===== config.mk =====
export PLATFORM = asap7
export DESIGN_NAME = led_sched
export DESIGN_NICKNAME = d
export VERILOG_FILES = /design/src/rtl/led_pkg.sv /design/src/rtl/tick_gen.sv /design/src/rtl/led_sched.sv
export SDC_FILE = /design/constraint.sdc
export NUM_CORES = 1
export LEC_CHECK = 0
export BUFFER_PORTS_ARGS = -buffer_cell BUFx2_ASAP7_75t_R
export CAP_MARGIN = 10
export CORE_ASPECT_RATIO = 0.5
export CORE_MARGIN = 1
export CORE_UTILIZATION = 39
export CORNER = BC
export DETAILED_ROUTE_END_ITERATION = 8
export GPL_ROUTABILITY_DRIVEN = 0
export GPL_TIMING_DRIVEN = 0
export HOLD_SLACK_MARGIN = 5.0
export PLACE_DENSITY = 0.58
export SYNTH_ARGS = -nofsm -noshare
export SYNTH_HDL_FRONTEND = slang
export SYNTH_SLANG_ARGS = --single-unit

===== constraint.sdc =====
# times in ps, capacitances in fF
create_clock -name clk -period 230 [get_ports clk]
set_input_delay 11.5 -clock clk [delete_from_list [all_inputs] [get_ports clk]]
set_output_delay 11.5 -clock clk [all_outputs]
set_load 1 [all_outputs]

===== src/rtl/led_pkg.sv =====
// Shared state encoding and default timing for the LED blink scheduler.
package led_pkg;

  typedef enum logic [1:0] {
    ST_IDLE = 2'd0,
    ST_ON   = 2'd1,
    ST_OFF  = 2'd2,
    ST_GAP  = 2'd3
  } led_state_t;

  localparam int DEF_TICK_DIV  = 240;    // 10 us at 24 MHz
  localparam int DEF_ON_TICKS  = 15000;  // 150 ms
  localparam int DEF_OFF_TICKS = 15000;  // 150 ms
  localparam int DEF_GAP_TICKS = 50000;  // 500 ms
  localparam int DEF_PWM_BITS  = 7;

  function automatic int max3(input int a, input int b, input int c);
    int m;
    m = (a > b) ? a : b;
    return (m > c) ? m : c;
  endfunction

endpackage


===== src/rtl/tick_gen.sv =====
// Free-running prescaler producing a one-cycle tick on wrap; clr realigns it to 0.
module tick_gen
  import led_pkg::*;
#(
  parameter int TICK_DIV = DEF_TICK_DIV
) (
  input  logic clk,
  input  logic reset_n,
  input  logic clr,
  output logic tick
);

  localparam int CW = (TICK_DIV > 1) ? $clog2(TICK_DIV) : 1;
  localparam logic [CW-1:0] LAST = CW'(TICK_DIV - 1);

  logic [CW-1:0] cnt_reg;

  assign tick = (cnt_reg == LAST) && !clr;

  always_ff @(posedge clk or negedge reset_n) begin
    if (!reset_n) begin
      cnt_reg <= '0;
    end else if (clr || cnt_reg == LAST) begin
      cnt_reg <= '0;
    end else begin
      cnt_reg <= cnt_reg + 1'b1;
    end
  end

endmodule


===== src/rtl/led_sched.sv =====
// Two-requester LED blink scheduler: round-robin grant, then ON/OFF blinks
// and a dark guard gap, with a low-duty PWM on the granted colour's LED.
module led_sched
  import led_pkg::*;
#(
  parameter int TICK_DIV  = DEF_TICK_DIV,
  parameter int ON_TICKS  = DEF_ON_TICKS,
  parameter int OFF_TICKS = DEF_OFF_TICKS,
  parameter int GAP_TICKS = DEF_GAP_TICKS,
  parameter int PWM_BITS  = DEF_PWM_BITS
) (
  input  logic       clk,
  input  logic       reset_n,
  input  logic [1:0] req,
  input  logic [3:0] count0,
  input  logic [3:0] count1,
  output logic [1:0] ack,
  output logic       busy,
  output logic       LED_GREEN,
  output logic       LED_RED
);

  localparam int TW = $clog2(max3(ON_TICKS, OFF_TICKS, GAP_TICKS)) + 1;
  localparam logic [TW-1:0] ON_LAST  = TW'(ON_TICKS - 1);
  localparam logic [TW-1:0] OFF_LAST = TW'(OFF_TICKS - 1);
  localparam logic [TW-1:0] GAP_LAST = TW'(GAP_TICKS - 1);

  led_state_t    state_reg, state_next;
  logic [TW-1:0] timer_reg;
  logic [TW-1:0] phase_last;
  logic [3:0]    remain_reg, remain_next;
  logic [3:0]    count_sel;
  logic          colour_reg, colour_next;
  logic          last_reg, last_next;
  logic          armed_reg;
  logic          led_green_reg, led_red_reg;
  logic          tick, phase_done, pwm_on;
  logic          grant_valid, grant_idx;

  tick_gen #(.TICK_DIV(TICK_DIV)) u_tick_gen (
    .clk     (clk),
    .reset_n (reset_n),
    .clr     (grant_valid),
    .tick    (tick)
  );

  // armed_reg holds off grants until one full clock after reset release.
  assign grant_valid = (state_reg == ST_IDLE) && armed_reg && (req != 2'b00);
  assign grant_idx   = (req == 2'b11) ? ~last_reg : req[1];
  assign count_sel   = grant_idx ? count1 : count0;
  assign ack         = grant_valid ? (grant_idx ? 2'b10 : 2'b01) : 2'b00;
  // Busy also covers the accepting cycle so ack is never seen with busy low.
  assign busy        = (state_reg != ST_IDLE) || grant_valid;

  always_comb begin
    phase_last = GAP_LAST;
    unique case (state_reg)
      ST_ON:   phase_last = ON_LAST;
      ST_OFF:  phase_last = OFF_LAST;
      default: phase_last = GAP_LAST;
    endcase
  end

  assign phase_done = tick && (timer_reg == phase_last);
  assign pwm_on     = (state_reg == ST_ON) && (&timer_reg[PWM_BITS-1:0]);

  always_comb begin
    state_next  = state_reg;
    remain_next = remain_reg;
    colour_next = colour_reg;
    last_next   = last_reg;
    unique case (state_reg)
      ST_IDLE: begin
        if (grant_valid) begin
          last_next   = grant_idx;
          colour_next = grant_idx;
          remain_next = count_sel;
          state_next  = (count_sel == 4'd0) ? ST_GAP : ST_ON;
        end
      end
      ST_ON: begin
        if (phase_done) begin
          state_next  = ST_OFF;
          remain_next = remain_reg - 4'd1;
        end
      end
      ST_OFF: begin
        if (phase_done) begin
          state_next = (remain_reg != 4'd0) ? ST_ON : ST_GAP;
        end
      end
      default: begin
        if (phase_done) begin
          state_next = ST_IDLE;
        end
      end
    endcase
  end

  always_ff @(posedge clk or negedge reset_n) begin
    if (!reset_n) begin
      state_reg     <= ST_IDLE;
      timer_reg     <= '0;
      remain_reg    <= '0;
      colour_reg    <= 1'b0;
      last_reg      <= 1'b1;
      armed_reg     <= 1'b0;
      led_green_reg <= 1'b1;
      led_red_reg   <= 1'b1;
    end else begin
      state_reg  <= state_next;
      remain_reg <= remain_next;
      colour_reg <= colour_next;
      last_reg   <= last_next;
      armed_reg  <= 1'b1;
      // Timer restarts on every phase change; it stops at the phase end so never wraps.
      if ((state_next != state_reg) || grant_valid) begin
        timer_reg <= '0;
      end else if (tick && (state_reg != ST_IDLE)) begin
        timer_reg <= timer_reg + 1'b1;
      end
      led_green_reg <= !(pwm_on && !colour_reg);
      led_red_reg   <= !(pwm_on && colour_reg);
    end
  end

  assign LED_GREEN = led_green_reg;
  assign LED_RED   = led_red_reg;

endmodule


== Word level (Yosys, flattened, before mapping) ==
Cells that the tools add are included.
Storage, ports and cells
  output and inout bits: 5
  bits in registers: 36
Cells by class
  bitwise logic cells: 1
  reduce and logical (&&, ||, !) cells: 26
  eq/ne operators: 8
  multiplexer cells: 18
  add/sub/neg operators: 3
Operator list (count)
  $mux 17: 2
  $add 17x1->17 const B: 1
  $eq 17x17->1: 1
  $mux 16: 1
  $mux 2: 8
  $mux 4: 3
  $add 8x1->8 const B: 1
  $eq 8x8->1 const B: 1
  $logic_and 1x1->1: 8
  $mux 8: 1
  $pmux 4 s2: 1
  $reduce_bool 2->1: 4
  $reduce_and 7->1: 1
  $pmux 2 s3: 1
  $eq 2x2->1 const B: 2
  $logic_not 1->1: 4
  $logic_not 4->1: 1
  $ne 2x2->1 const B: 2
  $reduce_bool 4->1: 1
  $sub 4x1->4 const B: 1
  $logic_or 1x1->1: 3
  $reduce_and 3->1: 1
  $eq 2x1->1 const B: 1
  $logic_not 2->1: 1
  5 further kinds: 5

== Logic depth before layout (Yosys ltp) ==
  depth after elaboration: 11
  mapped depth: 7
  depth with buffers taken out: 5

== Hierarchy ==
Synthesis repeated with hierarchy kept, for this count alone.
Second synthesis, totals
  cell total of the unflattened synthesis: 212
  area total of the unflattened synthesis: 30.691 µm²
By module, submodules not included
  led_sched: area each 24.728 µm², cells an instance 175, instances 1, sequential area each 10.614 µm²
  tick_gen: area each 5.963 µm², cells an instance 37, instances 1, sequential area each 3.033 µm²

== Worst setup path before layout ==
Ideal clock, no wire load.
  kind: reg-to-reg
  from: register u_tick_gen.cnt_reg[1]
  to: register timer_reg[9]
  buffers on the path: 1
  data required time: 215.5 ps
  cell stages (with the launch flop): 7
  arrival: 227.6 ps
  path slack: -12.1 ps
  cells stage by stage: DFFASRHQNx1 -> OR4x2 -> OR5x2 -> BUFx6f -> OR4x1 -> XOR2x2 -> AND2x4
On the way
  word-level cells in the longest chain between the ends: 8
  elaborated cells on any way between the ends: 12
Ends and longest elaborated chain
  start, declared: RTL line tick_gen.sv:16  | logic [CW-1:0] cnt_reg;
  start signal, assigned: RTL line tick_gen.sv:26  | cnt_reg <= cnt_reg + 1'b1;
  $eq 8x8->1 *: RTL line tick_gen.sv:18  | assign tick = (cnt_reg == LAST) && !clr;
  $logic_and 1x1->1 *: RTL line tick_gen.sv:18
  $logic_and 1x1->1: RTL line led_sched.sv:64  | assign phase_done = tick && (timer_reg == phase_last);
  $mux 2, on equally long branches: RTL line led_sched.sv:93, led_sched.sv:82, led_sched.sv:88
  $pmux 2 s3: RTL line led_sched.sv:72  | unique case (state_reg)
  $ne 2x2->1: RTL line led_sched.sv:117  | if ((state_next != state_reg) || grant_valid) begin
  $logic_or 1x1->1: RTL line led_sched.sv:117
  $mux 17 or $reduce_bool 2->1 (tied branches)
  end signal, assigned: RTL line led_sched.sv:120  | timer_reg <= timer_reg + 1'b1;
  end, declared: RTL line led_sched.sv:29  | logic [TW-1:0] timer_reg;
Every way passes the cells marked *; elsewhere a longest branch is shown, timed or not.
A chain may end at the register's enable or synchronous reset.

== Worst setup path after layout ==
  from: register state_reg[0]
  to: register timer_reg[9]
On the way
  word-level cells in the longest chain between the ends: 11
  elaborated cells on any way between the ends: 22
Ends and longest elaborated chain
  start, declared: RTL line led_sched.sv:28  | led_state_t state_reg, state_next;
  start signal, assigned: RTL line led_sched.sv:111  | state_reg <= state_next;
  parallel branches: the longest is 11 deep, another holds $eq 17x17->1
Parallel ways; which one is timed is not known.

==> results by group <==
Status
  – Status: completed

Yosys
  – Post-synth top cells: DFFASRHQNx1, INVx1, AND3x1, OR3x1
  – Simple-gate area share of the yosys netlist: 32.7%
  – #FFs+latches synth: 36
  – Top-area cell type share of the netlist area: 42.6%
  – Adder-cell area share of the yosys netlist: 0%
  – Top FF cell, synth: DFFASRHQNx1
  – YS warnings: 1
  – Post-synthesis xor/xnor area fraction: 5.00%
  – Largest family of logic cells by synthesized area: simple AND/OR/NAND/NOR gates
  – Most frequent cell after synthesis: DFFASRHQNx1
  – Avg Cell Area, Syn: 0.148 um2
  – Area contributors post-synth: DFFASRHQNx1, OAI21x1, AND3x1, OR3x1, AND2x2
  – Compound-Gate Fraction of Synth Area: 15.1%
  – Cell taking the most area after synthesis: DFFASRHQNx1
  – Netlist cell types: 39
  – Post-Syn Instances: 217
  – Syn Std Cell Area: 32.1 um2
  – Sequential-to-total area share from yosys stat: 42.6%
  – Fraction of registers with async set/reset: 100%

Critical path
  – Top fanout value on the critical path: 7
  – WS Path Type: reg -> reg
  – Setup crit end kind: register
  – Most used cell along the critical path: AND2x4
  – Slowest stage delay, CP: 58 ps
  – Crit path DAT: 256 ps
  – Crit path required time: 259 ps
  – Cell chain of the critical path: AND2x4, OR5x2, BUFx6f, OR4x1, XOR2x2, AND2x4
  – Startpoint types: register
  – Crit-path slowest cell: DFFASRHQNx1

Pwr
  – Psw: 109 uW
  – Final Power: 354 uW
  – Clock network power share: 46.1%
  – Gate power share: 10.2%
  – Sw Share: 30.7%
  – Peak supply drop: 3.42 mV
  – P per Cell Area: 9020 mW/mm2
  – Flop pwr share: 43.7%
  – Pint: 246 uW
  – P_leak: 0.0223 uW

Routing
  – DRT Wirelength: 624 um
  – Vias post-DR: 2380
  – Drt drc: 0
  – DR pass1 iterations: 3
  – WL per Instance: 1.78 um
  – DRT antenna net count: 0
  – Vias/cell: 6.80
  – DR iter-0 viols: 82
  – M3 WL: 283 um
  – WL M4: 51 um
  – WL M2: 264 um

Floorplan
  – Starting density of the core: 40.5%
  – Die W: 14.8 um
  – Ports: 17
  – Total die area: 125 um2
  – Core area: 79.1 um2
  – Chip height: 8.41 um
  – FP Rows: 23

Place
  – Hpwl dp: 436 um
  – I/O Buffers: 16

Timing
  – Period utilization: 98.6%
  – Actual slew at the worst max-slew pin: 85.5 ps
  – Clk_skew: 2.35 ps
  – Relative slew slack: 73.3%
  – Max Clk Rate: 4.41 GHz
  – RSZ-0062 raised after global routing: no
  – Sum of negative setup slack: 0 ps
  – Pins Over Slew Limit: 0
  – Final setup vio count: 0
  – Hold Fails Final Rpt: 0
  – Fin crit period: 227 ps

GRT
  – Largest net degree at the start of global routing: 24
  – First-pass GRT wire length: 1020 um
  – All-layer global routing usage: 6.56%
  – GR Overflow Total: 0
  – Vias in the first global route: 2182

CTS
  – CTS Buffer Depth: 2
  – Worst skew pair latency: 42 ps
  – CTS tree: done
  – TritonCTS Sinks: 36
  – H-tree Lvls: 2
  – Clock transition at the registers of the reported paths: 17 ps
  – CTS root buffer: BUFx4
  – Num CTS Buffers: 5

Run
  – Max-cap viol count: 0

Min path
  – Min-delay worst type: in -> reg

Final layout
  – Finished Core Util: 49.7%
  – Max FFs per register: 17
  – Nets: 315
  – Area Overhead vs Synth: 22.6%
  – # diodes: 0
  – Share of cells above drive strength 1: 36.5%
[cell usage in the layout (no fill, tap or decap), drive strengths merged, types with 7 or more instances in the layout]
cell type and count:
OR3 17, DFFASRHQN 36, AND2 16, AO21 7
AND3 19, NAND2 12, TIEHI 37, OR2 7
INV 21, OAI21 13, OR4 9, BUF 55
[area by class of cell]
type | instances | area [um2]
Timing Repair Buffer | 44 | 3.48
Clock buffer | 7 | 0.758
Multi-Input combinational cell | 155 | 17.0
Tie cell | 37 | 1.62
Buffer | 4 | 0.510
Clock inverter | 1 | 0.0875
Tap cell | 46 | 1.34
Inverter | 20 | 0.875
Fill cell | 425 | 39.8
Sequential cell | 36 | 13.6
[metrics by stage]
step / setup WS [ps] / hold slack, ps / std cells / instance area [um2]
detailed placement: -20.5 / 38.8 / 315 / 36.1
floorplan: -9.95 / -14.3 / 253 / 33.6
CTS: -2.11 / 8.29 / 343 / 38.6
global placement: -20.2 / 37.5 / 315 / 36.1
finish: 3.24 / 9.26 / 350 / 39.3
global route: 0.357 / 8.89 / 350 / 39.3
[per-layer routing]
layer	GRT usage [%]	share of wire (%)	vias up
M5	2.60	4.0	0
M2	16.2	42	1319
M3	11.7	45	117
M6	0	0	0
M1	-	-	918
M4	1.77	8.2	26
M7	0	0	-
[cells by family after synthesis]
logic type / after synthesis
AND/OR/NAND/NOR: 105
AO/OA/AOI/OAI: 40
flip-flops: 36
buffers and inverters: 25
XOR/XNOR: 10
other: 1
[final timing paths]
check | start | endpoint | slack [ps] | cells after the start
worst min-delay path | req[0] | remain_reg[2] | 9 | 4
worst min register to register | remain_reg[2] | remain_reg[2] | 47 | 1
min in group asynchronous | reset_n | timer_reg[8] | 15 | 4
max in group asynchronous | reset_n | timer_reg[4] | 157 | 5
worst max-delay path | state_reg[0] | timer_reg[9] | 3 | 6
worst max register to register | state_reg[0] | timer_reg[9] | 3 | 6
[worst max-delay path: cells and delay by family, from the launching register on]
| kind | cells | cell delay [ps] |
|---|---|---|
| AND/OR/NAND/NOR | 4 | 110 |
| buffers and inverters | 1 | 18 |
| XOR/XNOR | 1 | 27 |
| flip-flops | 1 | 58 |
[power groups by stage]
stage	Sequential (uW)	Clock, uW	Combinational, uW
after floorplan	159	0	20.4
after global placement	159	0	30.9
after detailed placement	159	0	31.2
after CTS	155	166	34.3
after global routing	155	175	38.5
final	155	163	36.1
[timing repair]
item                                    in CTS  in global routing
setup buffers                               11                  8
endpoints found under the hold margin       37                  0
hold buffers                                 9                  0
pin swaps                                    5                  3
gates resized for setup                      1                  2
endpoints found under the setup margin      16                  5
Power figures use the tool's default switching activity.
